===== config.mk =====
export PLATFORM = ihp-sg13g2
export DESIGN_NAME = ascon_bdi_packer
export DESIGN_NICKNAME = d
export VERILOG_FILES = /design/src/rtl/ascon_bdi_packer.sv
export SDC_FILE = /design/constraint.sdc
export NUM_CORES = 1
export LEC_CHECK = 0
export BUFFER_PORTS_ARGS = -buffer_cell sg13g2_buf_4
export CORE_UTILIZATION = 52
export CTS_CLUSTER_DIAMETER = 30
export CTS_CLUSTER_SIZE = 5
export DETAILED_ROUTE_END_ITERATION = 12
export GPL_TIMING_DRIVEN = 0
export HOLD_SLACK_MARGIN = 0.12
export PLACE_DENSITY = 0.87
export SYNTH_ARGS = -nofsm -noshare
export SYNTH_HDL_FRONTEND = slang
export SYNTH_SLANG_ARGS = --single-unit

===== constraint.sdc =====
create_clock -name clk -period 1.1 [get_ports clk]
set_input_delay 0.33 -clock clk [delete_from_list [all_inputs] [get_ports clk]]
set_output_delay 0.33 -clock clk [all_outputs]
set_load 0.01 [all_outputs]

===== src/rtl/ascon_bdi_packer.sv =====
// Packs a typed host byte stream into CCW-bit Ascon bdi words (byte 0 in lane 0, unused lanes zero).
// Latency: a word is presented the cycle after its closing byte; a byte may overlap the departing word.
// Backpressure: s_ready=1 while filling, s_ready=bdi_ready while a word is held.
// Optional: define ASCON_PACKER_ERR_EN for sticky protocol error detection and dropping of offending bytes.
// Type encoding: D_NULL=0, D_NONCE=1, D_AD=2, D_MSG=3, D_TAG=4, D_HASH=5.
module ascon_bdi_packer #(
  parameter int CCW = 32
) (
  input  logic                 clk,
  input  logic                 rst,
  input  logic [7:0]           s_data,
  input  logic                 s_valid,
  output logic                 s_ready,
  input  logic [3:0]           s_type,
  input  logic                 s_last,
  input  logic                 s_final,
  output logic [CCW-1:0]       bdi,
  output logic [CCW/8-1:0]     bdi_valid,
  input  logic                 bdi_ready,
  output logic [3:0]           bdi_type,
  output logic                 bdi_eot,
  output logic                 bdi_eoi,
  output logic                 idle,
  output logic                 err
);

  localparam int BPW = CCW / 8;
  localparam logic [3:0] D_NULL = 4'd0;
  localparam logic [3:0] D_HASH = 4'd5;

  typedef enum logic {FILL = 1'b0, HOLD = 1'b1} state_e;

  state_e           state_q, state_d;
  logic [3:0]       cnt_q, cnt_d;
  logic [CCW-1:0]   buf_q, buf_d;
  logic [3:0]       typ_q, typ_d;
  logic [CCW-1:0]   bdi_q, bdi_d;
  logic [BPW-1:0]   bdi_valid_q, bdi_valid_d;
  logic [3:0]       bdi_type_q, bdi_type_d;
  logic             bdi_eot_q, bdi_eot_d;
  logic             bdi_eoi_q, bdi_eoi_d;
  logic             idle_q, idle_d;
`ifdef ASCON_PACKER_ERR_EN
  logic             err_q, err_d;
  logic             done_q, done_d;
`endif

  logic             acc;
  logic             leaving;
  logic             drop;
  logic [3:0]       ncnt;
  logic [CCW-1:0]   wbuf;
  logic [3:0]       wtype;

  // Only the input handshake looks at bdi_ready combinationally.
  assign s_ready = (state_q == FILL) ? 1'b1 : bdi_ready;

  // Next-state: retire the held word, then place the accepted byte (the assembly buffer is empty while holding).
  always_comb begin
    state_d     = state_q;
    cnt_d       = cnt_q;
    buf_d       = buf_q;
    typ_d       = typ_q;
    bdi_d       = bdi_q;
    bdi_valid_d = bdi_valid_q;
    bdi_type_d  = bdi_type_q;
    bdi_eot_d   = bdi_eot_q;
    bdi_eoi_d   = bdi_eoi_q;
    acc         = s_valid && s_ready;
    leaving     = (state_q == HOLD) && bdi_ready;
    ncnt        = cnt_q + 4'd1;
    wbuf        = buf_q | ({{(CCW-8){1'b0}}, s_data} << (8 * cnt_q));
    wtype       = (cnt_q == 4'd0) ? s_type : typ_q;
    drop        = 1'b0;
`ifdef ASCON_PACKER_ERR_EN
    err_d       = err_q;
    done_d      = done_q;
    if (acc && (((cnt_q != 4'd0) && (s_type != typ_q)) ||
                (s_type == D_NULL) || (s_type == D_HASH) || done_q)) begin
      drop  = 1'b1;
      err_d = 1'b1;
    end
`endif
    if (leaving) begin
      state_d     = FILL;
      bdi_d       = '0;
      bdi_valid_d = '0;
      bdi_type_d  = D_NULL;
      bdi_eot_d   = 1'b0;
      bdi_eoi_d   = 1'b0;
    end
    if (acc && !drop) begin
      if ((ncnt == 4'(BPW)) || s_last) begin
        state_d    = HOLD;
        bdi_d      = wbuf;
        bdi_type_d = wtype;
        bdi_eot_d  = s_last;
        bdi_eoi_d  = s_last && s_final;
        for (int k = 0; k < BPW; k++) begin
          bdi_valid_d[k] = (ncnt > 4'(k));
        end
        buf_d = '0;
        cnt_d = 4'd0;
        typ_d = D_NULL;
`ifdef ASCON_PACKER_ERR_EN
        done_d = done_q || (s_last && s_final);
`endif
      end else begin
        buf_d = wbuf;
        cnt_d = ncnt;
        typ_d = wtype;
      end
    end
    idle_d = (state_d == FILL) && (cnt_d == 4'd0);
  end

  // State and registered outputs with synchronous reset.
  always_ff @(posedge clk) begin
    if (rst) begin
      state_q     <= FILL;
      cnt_q       <= 4'd0;
      buf_q       <= '0;
      typ_q       <= D_NULL;
      bdi_q       <= '0;
      bdi_valid_q <= '0;
      bdi_type_q  <= D_NULL;
      bdi_eot_q   <= 1'b0;
      bdi_eoi_q   <= 1'b0;
      idle_q      <= 1'b1;
`ifdef ASCON_PACKER_ERR_EN
      err_q       <= 1'b0;
      done_q      <= 1'b0;
`endif
    end else begin
      state_q     <= state_d;
      cnt_q       <= cnt_d;
      buf_q       <= buf_d;
      typ_q       <= typ_d;
      bdi_q       <= bdi_d;
      bdi_valid_q <= bdi_valid_d;
      bdi_type_q  <= bdi_type_d;
      bdi_eot_q   <= bdi_eot_d;
      bdi_eoi_q   <= bdi_eoi_d;
      idle_q      <= idle_d;
`ifdef ASCON_PACKER_ERR_EN
      err_q       <= err_d;
      done_q      <= done_d;
`endif
    end
  end

  assign bdi       = bdi_q;
  assign bdi_valid = bdi_valid_q;
  assign bdi_type  = bdi_type_q;
  assign bdi_eot   = bdi_eot_q;
  assign bdi_eoi   = bdi_eoi_q;
  assign idle      = idle_q;
`ifdef ASCON_PACKER_ERR_EN
  assign err       = err_q;
`else
  assign err       = 1'b0;
`endif

endmodule

===== ihp-sg13g2_excerpts/config.mk =====
# Some lines of ihp-sg13g2/config.mk
# The design's config.mk overrides what is set with ?=.
export DONT_USE_CELLS += \
sg13g2_lgcp_1 \
sg13g2_sighold \
sg13g2_slgcp_1 \
sg13g2_dfrbp_2
export CORE_MARGIN ?= 17.5
export PLACE_DENSITY ?= 0.65
export MIN_ROUTING_LAYER    ?= Metal2
export MAX_ROUTING_LAYER    ?= Metal5

===== ihp-sg13g2_excerpts/tech.lef =====
# Some lines of ihp-sg13g2/lef/sg13g2_tech.lef
LAYER Metal2
  TYPE ROUTING ;
  DIRECTION VERTICAL ;
  PITCH 0.48 ;
  WIDTH 0.20 ;
END Metal2
LAYER Metal3
  TYPE ROUTING ;
  DIRECTION HORIZONTAL ;
  PITCH 0.42 ;
  WIDTH 0.20 ;
END Metal3
LAYER Metal4
  TYPE ROUTING ;
  DIRECTION VERTICAL ;
  PITCH 0.48 ;
  WIDTH 0.20 ;
END Metal4
LAYER Metal5
  TYPE ROUTING ;
  DIRECTION HORIZONTAL ;
  PITCH 0.42 ;
  WIDTH 0.20 ;
END Metal5
# Some lines of ihp-sg13g2/lef/sg13g2_stdcell.lef
SITE CoreSite
  CLASS CORE ;
  SIZE 0.48 BY 3.78 ;
END CoreSite

===== ihp-sg13g2_excerpts/setRC.tcl =====
# Some lines of ihp-sg13g2/setRC.tcl
# kohm/um and pF/um, for estimates until the routed wires are extracted.
set_layer_rc -layer Metal2 -resistance 2.53519E-03 -capacitance 1.69121E-04
set_layer_rc -layer Metal3 -resistance 1.54329E-03 -capacitance 1.82832E-04
set_layer_rc -layer Metal4 -resistance 6.31424E-04 -capacitance 1.66454E-04
set_layer_rc -layer Metal5 -resistance 6.84051E-04 -capacitance 8.57431E-05
set_wire_rc -signal -resistance 2.07259E-03 -capacitance 1.73072E-04
set_wire_rc -clock -resistance 2.48603E-03 -capacitance 1.44812E-04

===== ihp-sg13g2_excerpts/cells.lib =====
/* An excerpt, not the whole library; the values are those that the flow read. Cells: for some kinds
   of gate, the type with the most instances after synthesis of the first run. Some cells of the
   worst setup path after layout of the first run are included. Some of that path's arcs have their
   delay table, with only the index points near the path's slews and loads. Of an arc's conditions,
   only those that set its delay on the path are kept. Everything else is left out. */
/* ihp-sg13g2/lib/sg13g2_stdcell_typ_1p20V_25C.lib */
library (sg13g2_stdcell_typ_1p20V_25C) {
  delay_model : table_lookup;
  capacitive_load_unit (1,pf);
  leakage_power_unit : "1pW";
  time_unit : "1ns";
  voltage_unit : "1V";
  nom_temperature : 25;
  nom_voltage : 1.2;
  operating_conditions (sg13g2_stdcell_typ_1p20V_25C) {
    process : 1;
    temperature : 25;
    voltage : 1.2;
  }
  lu_table_template (TIMING_DELAY_7x7ds1) {
    variable_1 : input_net_transition;
    variable_2 : total_output_net_capacitance;
  }
  cell (sg13g2_a21oi_1) {
    area : 9.072;
    cell_leakage_power : 114.477;
    pin (Y) {
      direction : "output";
      function : "!((A1*A2)+B1)";
    }
    pin (A1) {
      direction : "input";
      capacitance : 0.00301392;
    }
    pin (A2) {
      direction : "input";
      capacitance : 0.00304949;
    }
    pin (B1) {
      direction : "input";
      capacitance : 0.00287829;
    }
  }
  cell (sg13g2_a221oi_1) {
    area : 14.5152;
    pin (Y) {
      direction : "output";
      function : "!((A1*A2)+(B1*B2)+C1)";
      timing () {
        related_pin : "A2";
        timing_sense : negative_unate;
        timing_type : combinational;
        when : "(A1 * B1 * !B2 * !C1)";
        cell_rise (TIMING_DELAY_7x7ds1) {
          index_1 ("0.0186, 0.0966, 0.174");
          index_2 ("0.001, 0.0234");
          values ( \
            "0.118621, 0.318279", \
            "0.148888, 0.349803", \
            "0.16945, 0.373222" \
          );
        }
      }
    }
    pin (A1) {
      direction : "input";
      capacitance : 0.00296655;
    }
    pin (A2) {
      direction : "input";
      capacitance : 0.00300247;
    }
    pin (B1) {
      direction : "input";
      capacitance : 0.00292453;
    }
    pin (B2) {
      direction : "input";
      capacitance : 0.00302059;
    }
    pin (C1) {
      direction : "input";
      capacitance : 0.0028559;
    }
  }
  cell (sg13g2_buf_4) {
    area : 14.5152;
    pin (X) {
      direction : "output";
      function : "A";
      timing () {
        related_pin : "A";
        timing_sense : positive_unate;
        timing_type : combinational;
        cell_fall (TIMING_DELAY_7x7ds1) {
          index_1 ("0.0966, 0.174");
          index_2 ("0.001, 0.0936, 0.156");
          values ( \
            "0.0998451, 0.165055, 0.200625", \
            "0.124525, 0.191821, 0.227359" \
          );
        }
      }
    }
    pin (A) {
      direction : "input";
      capacitance : 0.00370215;
    }
  }
  cell (sg13g2_buf_8) {
    area : 23.5872;
    pin (X) {
      direction : "output";
      function : "A";
      timing () {
        related_pin : "A";
        timing_sense : positive_unate;
        timing_type : combinational;
        cell_fall (TIMING_DELAY_7x7ds1) {
          index_1 ("0.0186, 0.0966, 0.174");
          index_2 ("0.001, 0.1872");
          values ( \
            "0.0630408, 0.128584", \
            "0.100198, 0.166951", \
            "0.124937, 0.193854" \
          );
        }
      }
    }
    pin (A) {
      direction : "input";
      capacitance : 0.00856578;
    }
  }
  cell (sg13g2_dfrbpq_1) {
    area : 48.9888;
    cell_leakage_power : 510.516;
    pin (Q) {
      direction : "output";
      function : "IQ";
    }
    pin (CLK) {
      direction : "input";
      capacitance : 0.00276968;
    }
    pin (D) {
      direction : "input";
      capacitance : 0.00141962;
    }
    pin (RESET_B) {
      direction : "input";
      capacitance : 0.00508666;
    }
    ff (IQ,IQN) {
      clear : "RESET_B'";
      clocked_on : "CLK";
      next_state : "D";
    }
  }
  cell (sg13g2_dfrbpq_2) {
    area : 50.8032;
    pin (Q) {
      direction : "output";
      function : "IQ";
      timing () {
        related_pin : "CLK";
        timing_sense : non_unate;
        timing_type : rising_edge;
        cell_fall (TIMING_DELAY_7x7ds1) {
          index_1 ("0.0186, 0.0966");
          index_2 ("0.001, 0.0468");
          values ( \
            "0.166796, 0.229169", \
            "0.204373, 0.266674" \
          );
        }
      }
    }
    pin (CLK) {
      direction : "input";
      capacitance : 0.00277906;
    }
    pin (D) {
      direction : "input";
      capacitance : 0.00142328;
    }
    pin (RESET_B) {
      direction : "input";
      capacitance : 0.00513072;
    }
    ff (IQ,IQN) {
      clear : "RESET_B'";
      clocked_on : "CLK";
      next_state : "D";
    }
  }
  cell (sg13g2_inv_1) {
    area : 5.4432;
    cell_leakage_power : 63.0032;
    pin (Y) {
      direction : "output";
      function : "!(A)";
    }
    pin (A) {
      direction : "input";
      capacitance : 0.00286745;
    }
  }
  cell (sg13g2_nand2_1) {
    area : 7.2576;
    cell_leakage_power : 81.2456;
    pin (Y) {
      direction : "output";
      function : "!(A*B)";
    }
    pin (A) {
      direction : "input";
      capacitance : 0.00288593;
    }
    pin (B) {
      direction : "input";
      capacitance : 0.00297812;
    }
  }
  cell (sg13g2_nand2_2) {
    area : 10.8864;
    pin (Y) {
      direction : "output";
      function : "!(A*B)";
      timing () {
        related_pin : "A";
        timing_sense : negative_unate;
        timing_type : combinational;
        cell_fall (TIMING_DELAY_7x7ds1) {
          index_1 ("0.0186, 0.0966");
          index_2 ("0.001, 0.0468");
          values ( \
            "0.027759, 0.128487", \
            "0.0486642, 0.169885" \
          );
        }
      }
    }
    pin (A) {
      direction : "input";
      capacitance : 0.00559162;
    }
    pin (B) {
      direction : "input";
      capacitance : 0.00571313;
    }
  }
  cell (sg13g2_nor2_2) {
    area : 10.8864;
    pin (Y) {
      direction : "output";
      function : "!(A+B)";
      timing () {
        related_pin : "B";
        timing_sense : negative_unate;
        timing_type : combinational;
        cell_rise (TIMING_DELAY_7x7ds1) {
          index_1 ("0.0186, 0.0966");
          index_2 ("0.001, 0.0234");
          values ( \
            "0.0310609, 0.0993172", \
            "0.0515849, 0.133242" \
          );
        }
      }
    }
    pin (A) {
      direction : "input";
      capacitance : 0.00580332;
    }
    pin (B) {
      direction : "input";
      capacitance : 0.00560432;
    }
  }
  cell (sg13g2_nor3_2) {
    area : 16.3296;
    cell_leakage_power : 185.71;
    pin (Y) {
      direction : "output";
      function : "!(A+B+C)";
    }
    pin (A) {
      direction : "input";
      capacitance : 0.00575969;
    }
    pin (B) {
      direction : "input";
      capacitance : 0.0057518;
    }
    pin (C) {
      direction : "input";
      capacitance : 0.00557185;
    }
  }
  cell (sg13g2_or3_1) {
    area : 12.7008;
    pin (X) {
      direction : "output";
      function : "(A+B+C)";
      timing () {
        related_pin : "C";
        timing_sense : positive_unate;
        timing_type : combinational;
        cell_rise (TIMING_DELAY_7x7ds1) {
          index_1 ("0.174, 0.3294");
          index_2 ("0.001, 0.0234, 0.039");
          values ( \
            "0.11542, 0.183625, 0.2273", \
            "0.147481, 0.219189, 0.262248" \
          );
        }
      }
    }
    pin (A) {
      direction : "input";
      capacitance : 0.00259423;
    }
    pin (B) {
      direction : "input";
      capacitance : 0.00252763;
    }
    pin (C) {
      direction : "input";
      capacitance : 0.00240308;
    }
  }
}

=== Word level (Yosys, flattened, before mapping) ===
Index checks and enable logic that the tools add are counted.

* Register bits after elaboration: 84
* Latch bits: 0
* Memory bits (writable): 0
* Memory bits (read-only): 0
* Logic and storage cells: 50
* Memories: 0

* Add/sub/neg operators: 1
* $mul: 0
* Divide/modulo/power cells: 0
* Magnitude comparators: 4
* Eq/ne operators: 1
* Shifts and indexed selects: 1
* Mux-type cells: 24
* Bitwise logic cells: 2
* Reduce and logical (&&, ||, !) cells: 7

{| class="wikitable"
|+ Operators by type and width
! operator !! count
|-
| two-way mux 32 bit || 4
|-
| two-way mux 4 bit || 10
|-
| OR 32 bit || 1
|-
| << shifter 8 x 7 -> 32 bit || 1
|-
| two-way mux 1 bit || 10
|-
| > comparator 4 x 1 -> 1 bit (second input constant) || 2
|-
| > comparator 4 x 2 -> 1 bit (second input constant) || 2
|-
| zero test 4 bit || 2
|-
| adder 4 x 1 -> 4 bit (second input constant) || 1
|-
| == test 4 x 3 -> 1 bit (second input constant) || 1
|-
| logical AND 1 bit || 4
|-
| logical OR 1 bit || 1
|-
| NOT 1 bit || 1
|}

=== Logic depth before layout (Yosys ltp) ===
Gate-level depths: netlist of the first run.

* Word-level depth: 7
* Gate-level depth with buffers: 8
* Gate-level depth less buffers: 5

=== Least setup slack after synthesis of the first run ===
OpenSTA, ideal clock, no wires.

* Kind: input to register
* From: in rst
* To: reg bdi_q[17], in the netlist bdi[17]
* Arrival: 952 ps
* Data required time: 984 ps
* Path slack: 32 ps
* Stages: 7
* Cells stage by stage: buf_4 -> inv_2 -> nand3_1 -> buf_8 -> buf_4 -> a221oi_1 -> or3_1

{| class="wikitable"
|+ RTL lines
! what !! RTL line !! RTL
|-
| from (decl) || 10 || <nowiki>input logic rst,</nowiki>
|-
| to (signal assigned) || 139 || <nowiki>bdi_q <= bdi_d;</nowiki>
|-
| to (decl) || 37 || <nowiki>logic [CCW-1:0] bdi_q, bdi_d;</nowiki>
|}

=== Worst setup path after layout of the first run ===
* From: reg cnt_q[2]
* To: reg bdi_q[5], in the netlist bdi[5]

* Longest elaborated chain between the ends: 5
* Elaborated cells on any way between the ends: 7
* Those cells by class: 1 x add/sub; 1 x eq/ne; 1 x shift; 2 x mux; 1 x bitwise; 1 x reduce/logical

{| class="wikitable"
|+ Ends and longest elaborated chain
! what !! RTL line !! RTL
|-
| from (decl) || 34 || <nowiki>logic [3:0] cnt_q, cnt_d;</nowiki>
|-
| from (signal assigned) || 136 || <nowiki>cnt_q <= cnt_d;</nowiki>
|-
| adder 4 x 1 -> 4 bit || 71 || <nowiki>ncnt = cnt_q + 4'd1;</nowiki>
|-
| == test 4 x 3 -> 1 bit || 93 || <nowiki>if ((ncnt == 4'(BPW)) || s_last) begin</nowiki>
|-
| logical OR 1 bit || 93 ||
|-
| two-way mux 32 bit (*) || 93 ||
|-
| two-way mux 32 bit (*) || 92 || <nowiki>if (acc && !drop) begin</nowiki>
|}

Every way passes the cells marked *; elsewhere a longest branch is shown, timed or not.
A chain may end at the register's enable or synchronous reset.

=== The excerpt's cells in the synthesized netlist of the first run ===
{| class="wikitable"
|+ Cells by type
! library cell !! count !! area of all instances (µm²)
|-
| dfrbpq_1 || 84 || 4115.1
|-
| nand2_1 || 48 || 348.4
|-
| a21oi_1 || 38 || 344.7
|-
| inv_1 || 35 || 190.5
|-
| nor3_2 || 33 || 538.9
|-
| a221oi_1 || 33 || 479.0
|-
| or3_1 || 33 || 419.1
|-
| buf_4 || 16 || 232.2
|-
| buf_8 || 12 || 283.0
|-
| nor2_2 || 11 || 119.8
|-
| nand2_2 || 2 || 21.8
|-
| types not in the excerpt (24) || 193 || 1952.2
|-
| total || 538 || 9044.7
|}

=== Worst setup path after layout of the first run, arc by arc ===
With extracted wires. A load is pins plus wire; the timer also models wire resistance, so a delay can differ from the table's value at that load.

* Kind: register to register
* Launch clock arrival: 0.3491 ns

{| class="wikitable"
|+ Arc by arc
! library cell !! arc !! edge in and out !! wire delay to the input (ns) !! slew at the input (ns) !! fanout !! load capacitance (pF) !! cell delay (ns) !! arrival at the output (ns)
|-
| dfrbpq_2 || CLK -> Q || rise -> fall || 0.0000 || 0.0387 || 2 || 0.0332 || 0.2197 || 0.5688
|-
| buf_16 || A -> X || fall -> fall || 0.0010 || 0.0635 || 2 || 0.0264 || 0.0889 || 0.6587
|-
| buf_16 || A -> X || fall -> fall || 0.0007 || 0.0224 || 2 || 0.0237 || 0.0689 || 0.7282
|-
| nor2_2 || B -> Y || fall -> rise || 0.0006 || 0.0205 || 1 || 0.0148 || 0.0736 || 0.8025
|-
| buf_8 || A -> X || rise -> rise || 0.0003 || 0.0763 || 7 || 0.0533 || 0.1041 || 0.9069
|-
| nand2_2 || A -> Y || rise -> fall || 0.0006 || 0.0404 || 3 || 0.0327 || 0.1065 || 1.0140
|-
| buf_4 || A -> X || fall -> fall || 0.0008 || 0.1083 || 3 || 0.0219 || 0.1182 || 1.1330
|-
| buf_8 || A -> X || fall -> fall || 0.0004 || 0.0334 || 3 || 0.0293 || 0.0800 || 1.2135
|-
| buf_16 || A -> X || fall -> fall || 0.0003 || 0.0263 || 8 || 0.0465 || 0.0748 || 1.2886
|-
| a221oi_1 || A2 -> Y || fall -> rise || 0.0001 || 0.0244 || 1 || 0.0095 || 0.1963 || 1.4850
|-
| or3_1 || C -> X || rise -> rise || 0.0001 || 0.1802 || 1 || 0.0043 || 0.1269 || 1.6120
|}

* Arrival: 1.6121 ns
* Data required time: 1.3290 ns
* Path slack: -0.2830 ns

==> results.md, run 1 <==
- Clock slew at reported path FFs: 0.04 ns
- Sequential element share of the synthesized area: 45.5%
- Avg Vias per Cell: approximately 7
- Die width: 167 um
- Most used DFF post-synth: dfrbpq_1
- Worst path required time: 1.33 ns
- Reg2reg path depth: 10
- # IOs: 63
- Worst hold slack: 0.178 ns
- Antenna fix cells: 0
- Critical path arrival: 1.61 ns
- Syn. warnings: 1
- Worst IR drop on VDD: 7.41 mV
- Detail Route Antenna Nets: 0
- Worst path cell trace: buf_16, buf_16, nor2_2, buf_8, nand2_2, buf_4, buf_8, buf_16, a221oi_1, or3_1
- Kind of critical path: reg2reg
- Synthesis-to-finish area growth: 46.4%
- Vias in the first global route: slightly above 5000
- PortBufs: 51
- Die height: between 150 and 200 um
- Synth Area per Inst: 16.8 um^2
- Fin util: 78.3%
- Crit Path Max Fanout: 8
- Fin nets: between 800 and 900
- Final setup viols: 83
- CP max stage delay: 0.22 ns
- CP max stage cell: dfrbpq_2
- FILL cells: 571
- Initial antenna violation count: 0
- Vias: 5619
- Worst hold endpoint: bdi_eoi$_SDFF_PP0_
- Longest Clk Path Bufs: 2
- GPL Wtd Cong: 0.487
- Status: finished with violations
- Gr usage total: 11.9%
- Min-Delay Path Depth: 3
- Power Total: 7260 uW
- Initial core utilization: 53.5%
- Cells after Synth: 538
- Total Wirelength: 28300 um
- Share of cells above drive strength 1: around a third
- Min-delay src: s_final
- Site Rows: 34
- Fin Clk Skew: 0.00861 ns
- Post-synthesis cell type count: 35
- Global route overflow: 0
- Core Area: around 17000 um^2
- Fin. max-slew vios: 0
- Final hold violations: 0
- Startpoint Class: flip-flop
- Max Cap Viol: 0
- Die area: 27900 um^2
- Detailed-route DRC error count: 0
- CP top delay family: buffers and inverters
- CP dominant cell by count: buf_16
- Failing checks: fanout limit, setup timing
- DRT Pass-1 Iters: 5
- CTS Buf Count: 17
- Crit Reg-Reg Endpoint: bdi[5]$_SDFF_PP0_
- Unrepaired setup endpoints after global routing: yes
- Static Leakage: 0.381 uW
- Worst slew pin tran: 0.286 ns
- Tmin final: about 1.4 ns
- DR WL/cell: between 30 and 40 um
- Htree depth: 4
- First-pass GRT wire length: between 30000 and 40000 um
- Worst Hold Class: in2reg
- Initial DRC Count: 552
- Critical path endpoint category: flip-flop
- Area of the mapped netlist: 9040 um^2
- Setup ws final: -0.283 ns
- Clk sinks: 84
- Reg2reg start: cnt_q[2]$_SDFF_PP0_
- Buf+Inv Stages, Crit Path: 6
- Area occupied by multi-input gates: 3890 um^2
- PwrDens: 548 nW/um^2
- Max-fanout violation count: 1
- N_taps: 0
- #FFs+latches synth: 84
- Skew-Pair Late Insertion Delay: 0.35 ns
- Hold Buf Count CTS: 0
- Slew margin rel.: 88.6%
- R2r setup slk: -0.28 ns
- Tcrit/Tclk final: 126%
- Pin count of the biggest net entering global routing: 17
- TritonCTS clock tree: built
- Post-DP HPWL: 15700 um
- Area occupied by registers: 4120 um^2
- CTS Root Cell: buf_4
- Max Clk Rate: 723 MHz
[cells in the final DEF, fill, tap and decap left out, types with 2 or more instances in the layout]
cell / Yosys / layout
buf_16: 5 / 33
buf_8: 12 / 51
nor2b_2: 1 / 2
nand2_2: 2 / 6
dfrbpq_1: 84 / 79
or3_1: 33 / 33
a22oi_1: 2 / 2
inv_1: 35 / 47
nor3_1: 33 / 32
nand2_1: 48 / 44
nor3_2: 33 / 34
tiehi: 1 / 84
and2_1: 6 / 6
nand4_1: 5 / 5
buf_1: 19 / 65
nor2b_1: 3 / 2
buf_2: 11 / 15
o21ai_1: 17 / 17
dfrbpq_2: 0 / 5
mux2_1: 4 / 4
nor2_1: 26 / 2
nor2_2: 11 / 35
a21oi_1: 38 / 27
a21oi_2: 1 / 12
buf_4: 16 / 70
or4_1: 2 / 2
or2_1: 2 / 2
nor4_2: 2 / 2
inv_4: 1 / 2
nand3_1: 46 / 46
a221oi_1: 33 / 33
[cell usage after synthesis, types with 17 or more instances]
cell type   n  area share [%]
dfrbpq_1   84              45
nand2_1    48             3.9
nand3_1    46             4.6
a21oi_1    38             3.8
inv_1      35             2.1
a221oi_1   33             5.3
nor3_1     33             3.3
nor3_2     33             6.0
or3_1      33             4.6
nor2_1     26             2.1
buf_1      19             1.5
o21ai_1    17             1.7
[cells by family after synthesis]
family | count (synthesis) | synth area share, %
AO/OA/AOI/OAI | 91 | 11.2
multiplexers | 4 | 0.802
flip-flops | 84 | 45.5
buffers and inverters | 101 | 13.2
other | 2 | 0.160
AND/OR/NAND/NOR | 256 | 29.1
[routing by layer]
metal	vias to the layer above	GRT usage (%)	wire [um]
Metal5	-	0	66
Metal3	581	16.3	11100
Metal4	6	1.33	4340
Metal1	2381	-	-
Metal2	2651	32.1	12800
[worst reg2reg max path, stage by stage (launching register included)]
cell	delay [ns]
dfrbpq_2	0.22
buf_16	0.09
buf_16	0.07
nor2_2	0.07
buf_8	0.10
nand2_2	0.11
buf_4	0.12
buf_8	0.08
buf_16	0.08
a221oi_1	0.20
or3_1	0.13
[area by class of cell]
| cell class | instances | share of cell area, % |
|---|---|---|
| Buffer | 59 | 9.18 |
| Clock buffer | 17 | 2.96 |
| Clock inverter | 12 | 0.493 |
| Inverter | 38 | 1.66 |
| Multi-Input combinational cell | 351 | 29.4 |
| Sequential cell | 84 | 31.1 |
| Tie cell | 85 | 4.66 |
| Timing Repair Buffer | 158 | 20.5 |
[state kept, by name (all words and copies together) (netlist names)]
signal and cells:
state_q 1, bdi_eoi 1, bdi 32, typ_q 4, bdi_valid 4, idle 1, bdi_eot 1, buf_q 32
cnt_q 4, bdi_type 4
[through the flow]
step	setup slack [ns]	cells	cell area [um^2]	TNS [ns]
final	-0.283	804	13200	-16.27
after global routing	-0.340	804	13200	-21.64
after CTS	-0.177	785	12300	-5.56
after detailed placement	-0.635	718	10700	-36.45
after global placement	-0.169	672	10400	-7.85
after floorplan	0.0325	621	9650	0
[worst max path at each step]
| stage | start | endpoint | cells past startpoint | slack, ns |
|---|---|---|---|---|
| final | cnt_q[2]$_SDFF_PP0_ | bdi[5]$_SDFF_PP0_ | 10 | -0.28 |
| after global routing | cnt_q[2]$_SDFF_PP0_ | bdi[17]$_SDFF_PP0_ | 9 | -0.34 |
| after CTS | cnt_q[2]$_SDFF_PP0_ | bdi[17]$_SDFF_PP0_ | 9 | -0.18 |
| after detailed placement | rst | bdi[17]$_SDFF_PP0_ | 9 | -0.63 |
| after global placement | rst | bdi[17]$_SDFF_PP0_ | 7 | -0.17 |
| after floorplan | rst | bdi[17]$_SDFF_PP0_ | 7 | 0.03 |
[repair_timing]
action | CTS | global route
setup buffers | 41 | 22
endpoints found under the setup margin | 84 | 84
resized for setup | 132 | 75
pin swaps | 60 | 74
[where the power goes]
part / switching (uW) / internal [uW]
logic: 487 / 457
clock network: 916 / 1130
registers: 32.4 / 4230
Note: power is estimated with default switching activity, not from simulation.
==> inputs of run 2 (changes only) <==
--- a/config.mk
+++ b/config.mk
@@ -5,14 +5,15 @@
 export SDC_FILE = /design/constraint.sdc
 export NUM_CORES = 1
 export LEC_CHECK = 0
+export ABC_AREA = 1
 export BUFFER_PORTS_ARGS = -buffer_cell sg13g2_buf_4
-export CORE_UTILIZATION = 52
+export CORE_UTILIZATION = 51
 export CTS_CLUSTER_DIAMETER = 30
 export CTS_CLUSTER_SIZE = 5
 export DETAILED_ROUTE_END_ITERATION = 12
 export GPL_TIMING_DRIVEN = 0
 export HOLD_SLACK_MARGIN = 0.12
-export PLACE_DENSITY = 0.87
+export PLACE_DENSITY = 0.88
 export SYNTH_ARGS = -nofsm -noshare
 export SYNTH_HDL_FRONTEND = slang
 export SYNTH_SLANG_ARGS = --single-unit
==> results.md, run 2 <==
- Status: finished with violations
- Failing checks: fanout limit, setup timing
- Hold Buf Count CTS: 0
- Synth Area per Inst: approximately 16 um^2
- CTS Buf Count: 17
- #FFs+latches synth: 84
- R2r setup slk: -0.09 ns
- Vias: 4026
- Most frequent cells in the layout: 84 x tiehi, 79 x dfrbpq_1, 74 x a21oi_1
- Post-synthesis cell type count: 21
- Worst slew pin tran: 0.200 ns
- CP max stage delay: 0.20 ns
- Unrepaired setup endpoints after global routing: yes
- Setup ws final: -0.0936 ns
- P_int: between 5000 and 6000 uW
- # IOs: 63
- CP top delay family: simple AND/OR/NAND/NOR gates
- PwrDens: around 680 nW/um^2
- Power Total: 6910 uW
- Worst hold slack: between 0.15 and 0.2 ns
- Htree depth: 4
- Comb pwr share: a little under a tenth
- Detailed-route DRC error count: 0
- Yosys top cell area share: around 58%
- Max Cap Viol: 0
- Worst path cell trace: buf_2, nor2_2, buf_2, nor2_1, nand2_1, nand2_2, or2_1, nor3_1, nor2b_1
- Crit Reg-Reg Endpoint: bdi_valid[1]$_SDFF_PP0_
- Cells after Synth: 451
- Kind of critical path: reg2reg
- Net Sw Frac: 17.9%
- Global route overflow: 0
- Core Area: approximately 13000 um^2
- Pin count of the biggest net entering global routing: 17
- Most used DFF post-synth: dfrbpq_1
- Antenna fix cells: 0
- Tmin final: 1.19 ns
- Synth area leaders: dfrbpq_1 58%, a21oi_1 9.9%, nand3_1 7.2%
- Gr usage total: under 10%
- Fin nets: 691
- Initial antenna violation count: 0
- Buf+Inv Stages, Crit Path: 2
- Clk pwr share: 28.5%
- Reg2reg start: cnt_q[2]$_SDFF_PP0_
- Final hold violations: 0
- Fin. max-slew vios: 0
- Commonest non-fill, non-tap cell in the layout: tiehi
- N_taps: 0
- Die height: 153 um
- Cell depth of the worst setup path: 9
- Area of the mapped netlist: 7150 um^2
- Worst Hold Class: in2reg
- Clk sinks: 84
- Synthesis-to-finish area growth: 41.6%
- Clock slew at reported path FFs: 0.04 ns
- Tcrit/Tclk final: 109%
- Slew margin rel.: 92.0%
- Max-fanout violation count: 1
- Max Clk Rate: between 800 and 900 MHz
- Most common cell in the netlist: dfrbpq_1
- Most frequent cells after synthesis: 84 x dfrbpq_1, 78 x a21oi_1, 57 x nand3_1
- Post-DP HPWL: 11800 um
- Worst path required time: 1.32 ns
- Syn. warnings: 1
- Sequential element share of the synthesized area: 57.6%
- TritonCTS clock tree: built
- Initial core utilization: 53.4%
- Crit path to: bdi_valid[1]$_SDFF_PP0_
- Yosys top cell by area: dfrbpq_1
- Avg Vias per Cell: 5.89
- Share of cells above drive strength 1: 23.9%
- Site Rows: 30
- Vias in the first global route: 3891
- Worst IR drop on VDD: between 8 and 9 mV
- Total Wirelength: about 18000 um
- GPL Wtd Cong: 0.538
- CP max stage cell: dfrbpq_2
- Detail Route Antenna Nets: 0
- Longest Clk Path Bufs: 2
- Startpoint Class: flip-flop
- Reg2reg path depth: 9
- Initial DRC Count: roughly 370
- Crit path launch: cnt_q[2]$_SDFF_PP0_
- CTS Root Cell: buf_4
- Fin Clk Skew: between 0.003 and 0.004 ns
- PortBufs: 60
- CP dominant cell by count: buf_2
- Setup WS pre-CTS: -0.776 ns
- Critical path arrival: 1.41 ns
- Flop pwr share: 61.9%
- Static Leakage: about 0.29 uW
- Die width: 153 um
- First-pass GRT wire length: 26000 um
- Final setup viols: 10
- Die area: 23500 um^2
- DRT Pass-1 Iters: 4
- Critical path endpoint category: flip-flop
- Skew-Pair Late Insertion Delay: 0.34 ns
- Crit Path Max Fanout: 4
- Psw: 1240 uW
- DR WL/cell: 26.2 um
run 2: cell count changes after synthesis, moves of 7 or more:
cell and change:
a21oi_1 +40, a221oi_1 -33, buf_4 -16, buf_8 -9, nand3_1 +11, nor2_1 +26, nor2_2 -7, nor3_1 -29
nor3_2 -33, o21ai_1 +29, or3_1 -33
run 2: layout make-up:
type / instances / area (um^2)
flip-flops and latches: 84 / 4120
fillers: 530 / 3270
multi-input cells: 296 / 2640
repair buffers: 121 / 1660
tie cells: 85 / 617
clock buffers: 17 / 392
plain buffers: 26 / 374
inverters: 42 / 249
clock inverters: 12 / 65.3
run 2: metal layers:
metal | wire [um] | global-route usage (%)
Metal2 | 9190 | 25.5
Metal5 | 44 | 0
Metal4 | 1860 | 0.949
Metal3 | 6810 | 14.0
run 2: how the worst min path moves through the flow:
stage,from,end,slack [ns],cells past startpoint
2_1_floorplan,buf_q[30]$_SDFFE_PP0P_,buf_q[30]$_SDFFE_PP0P_,0.26,2
3_3_place_gp,buf_q[31]$_SDFFE_PP0P_,buf_q[31]$_SDFFE_PP0P_,0.26,2
3_5_place_dp,buf_q[30]$_SDFFE_PP0P_,buf_q[30]$_SDFFE_PP0P_,0.27,2
4_1_cts,s_final,bdi_eoi$_SDFF_PP0_,0.15,3
5_1_grt,s_final,bdi_eoi$_SDFF_PP0_,0.15,3
6_report,s_final,bdi_eoi$_SDFF_PP0_,0.16,3
run 2: worst register-to-register path, stage by stage (launching register included):
cell and delay, ns:
dfrbpq_2 0.20, buf_2 0.12, nor2_2 0.13, buf_2 0.11, nor2_1 0.03, nand2_1 0.05, nand2_2 0.07, or2_1 0.14
nor3_1 0.15, nor2b_1 0.08
run 2: metrics by stage:
step	util, %	TNS, ns	std cells	cell area [um^2]
2_1_floorplan	-	0	534	7750
3_3_place_gp	64.4	-20.89	594	8620
3_5_place_dp	65.8	-36.37	620	8810
4_1_cts	71.8	-0.125	668	9610
5_1_grt	75.6	-4.02	683	10100
6_report	75.6	-0.335	683	10100
run 2: timing repair:
| action | CTS | global route |
|---|---|---|
| pin swaps | 9 | 24 |
| setup endpoints to repair | 81 | 76 |
| setup buffers | 20 | 16 |
| gates resized for setup | 45 | 67 |
run 2: logic make-up (layout without fill, tap and decap cells):
group / count (synthesis) / in the layout / share of synthesized area, %
simple gates: 171 / 171 / 19.4
xor+xnor: 1 / 1 / 0.203
buf+inv: 69 / 218 / 6.83
compound gates: 124 / 124 / 15.7
other cells: 2 / 85 / 0.203
flops: 84 / 84 / 57.6
run 2: power by group through the flow:
stage,Sequential [uW],Combinational (uW),Clock (uW)
global placement,4310,440,0
global route,4280,715,2130
finish,4280,662,1970
floorplan,4320,256,0
CTS,4280,539,1970
detailed placement,4320,476,0
==> inputs of run 3 (changes only) <==
--- a/config.mk
+++ b/config.mk
@@ -7,6 +7,7 @@
 export LEC_CHECK = 0
 export ABC_AREA = 1
 export BUFFER_PORTS_ARGS = -buffer_cell sg13g2_buf_4
+export CORE_ASPECT_RATIO = 0.8
 export CORE_UTILIZATION = 51
 export CTS_CLUSTER_DIAMETER = 30
 export CTS_CLUSTER_SIZE = 5
==> results.md, run 3 (same netlist as run 2, synthesis figures left out) <==
- Fin area: about 11000 um^2
- Worst hold endpoint: bdi_eoi$_SDFF_PP0_
- Crit path launch: cnt_q[0]$_SDFF_PP0_
- Startpoint Class: flip-flop
- GPL Wtd Cong: around 0.48
- Kind of critical path: reg2reg
- Final setup viols: 75
- Post-DP HPWL: between 10000 and 15000 um
- PortBufs: 60
- Global route overflow: 0
- TritonCTS clock tree: built
- CP max stage cell: dfrbpq_2
- CTS Buf Count: 17
- Detail Route Antenna Nets: 0
- Crit Reg-Reg Endpoint: idle$_SDFF_PP1_
- Worst path required time: about 1.3 ns
- Total Wirelength: 21000 um
- Fin nets: 705
- Crit Path Max Fanout: 6
- N_taps: 0
- Status: finished with violations
- Reg2reg path depth: 10
- Longest Clk Path Bufs: 2
- First-pass GRT wire length: 25600 um
- Site Rows: 27
- Comb pwr share: 10.9%
- Metal3 usage: roughly 15%
- DR WL/cell: around 30 um
- Static Leakage: 0.293 uW
- Detailed-route DRC error count: 0
- Commonest non-fill, non-tap cell in the layout: tiehi
- CP max stage delay: 0.21 ns
- Skew-Pair Late Insertion Delay: 0.35 ns
- CP dominant cell by count: nand2_1
- DP Area: 8810 um^2
- R2r setup slk: -0.17 ns
- Initial core utilization: 53.1%
- FILL cells: around 460
- Metal4 track demand over resource: 0.416%
- Hold Buf Count CTS: 0
- Buf+Inv Stages, Crit Path: 2
- Initial DRC Count: 574
- Synthesis-to-finish area growth: 46.9%
- Final non-filler cell total: 697
- Die height: around 140 um
- Max Cap Viol: 0
- Tcrit/Tclk final: 116%
- Die area: between 20000 and 25000 um^2
- # IOs: 63
- Most frequent cells in the layout: 84 x tiehi, 79 x dfrbpq_1, 71 x a21oi_1
- Slew margin rel.: 90.2%
- PwrDens: 673 nW/um^2
- Final TNS setup: -4.88 ns
- Critical path endpoint category: flip-flop
- Fin. max-slew vios: 0
- Avg Vias per Cell: 6.34
- Clk pwr share: around 28%
- Min-Delay Path Depth: 3
- Worst Hold Class: in2reg
- Tmin final: between 1 and 1.5 ns
- GR peak layer: Metal2
- DRT Pass-1 Iters: 5
- Worst path cell trace: inv_4, buf_1, nor2_1, nand2_1, nand2_1, nand2_1, nand2_1, nor2_1, nand2_2, nand2_1
- Vias in the first global route: roughly 3800
- Net Sw Frac: 18.9%
- Inst Count DP: 620
- Critical path arrival: 1.49 ns
- Flop pwr share: 60.6%
- Antenna fix cells: 0
- Psw: approximately 1300 uW
- Min-delay src: s_final
- Clk sinks: 84
- Share of cells above drive strength 1: 25.8%
- Htree depth: 4
- Worst IR drop on VDD: 16.1 mV
- Initial antenna violation count: 0
- Metal2 GRT Util: 25.3%
- Die width: around 170 um
- Setup ws final: -0.172 ns
- Clock slew at reported path FFs: approximately 0.04 ns
- Unrepaired setup endpoints after global routing: yes
- Max-fanout violation count: 1
- CP top delay family: simple AND/OR/NAND/NOR gates
- Worst slew pin tran: 0.246 ns
- CTS Root Cell: buf_4
- Failing checks: fanout limit, setup timing
- Gr usage total: 9.69%
- Core Area: 13500 um^2
- Final hold violations: 0
- Reg2reg start: cnt_q[0]$_SDFF_PP0_
- P_int: around 5700 uW
- Max Clk Rate: a little under 800 MHz
- Pin count of the biggest net entering global routing: 17
- Fin Clk Skew: 0.0101 ns
- Vias: 4417
run 3: worst max path at each step:
stage	to	cells after the start	slack [ns]
after floorplan	idle$_SDFF_PP1_	9	0.03
after global placement	buf_q[23]$_SDFFE_PP0P_	9	-0.33
after detailed placement	bdi[27]$_SDFF_PP0_	11	-0.73
after CTS	bdi[27]$_SDFF_PP0_	12	-0.05
after global routing	idle$_SDFF_PP1_	10	-0.21
final	idle$_SDFF_PP1_	10	-0.17
run 3: metrics by stage:
step                worst slack [ns]  hold slack (ns)  total power [uW]  util (%)
floorplan                     0.0268            0.255              4580         -
global placement              -0.328            0.264              4760      64.0
detailed placement            -0.728            0.266              4800      65.4
CTS                          -0.0530            0.153              6810      71.8
global route                  -0.208            0.149              7240      78.0
finish                        -0.172            0.165              7070      78.0
run 3: power by group through the flow:
stage               Combinational [uW]  Clock [uW]  Sequential, uW
global route                       817        2140            4280
floorplan                          256           0            4320
detailed placement                 481           0            4320
global placement                   444           0            4310
CTS                                558        1970            4280
finish                             770        2020            4280
run 3: metal layers:
layer   up-vias  wire [um]
Metal1     1963          -
Metal2     2099      10100
Metal3      349       8560
Metal4        6       2280
Metal5        -         33
run 3: cell type report:
type | count | area, um^2 | share of cell area, %
plain buffers | 25 | 363 | 3.46
clock buffers | 17 | 392 | 3.73
clock inverters | 12 | 65.3 | 0.622
tie cells | 85 | 617 | 5.87
inverters | 42 | 249 | 2.37
multi-input cells | 296 | 2690 | 25.6
repair buffers | 136 | 2000 | 19.1
flip-flops and latches | 84 | 4120 | 39.3
run 3: worst min-delay path: stages:
cell     delay (ns)
buf_4          0.06
inv_1          0.03
o21ai_1        0.05
run 3: repair_timing:
action                     in CTS  in global routing
resized for setup              57                 87
pin swaps                      12                 30
setup buffers                  22                 29
setup endpoints to repair      82                 75
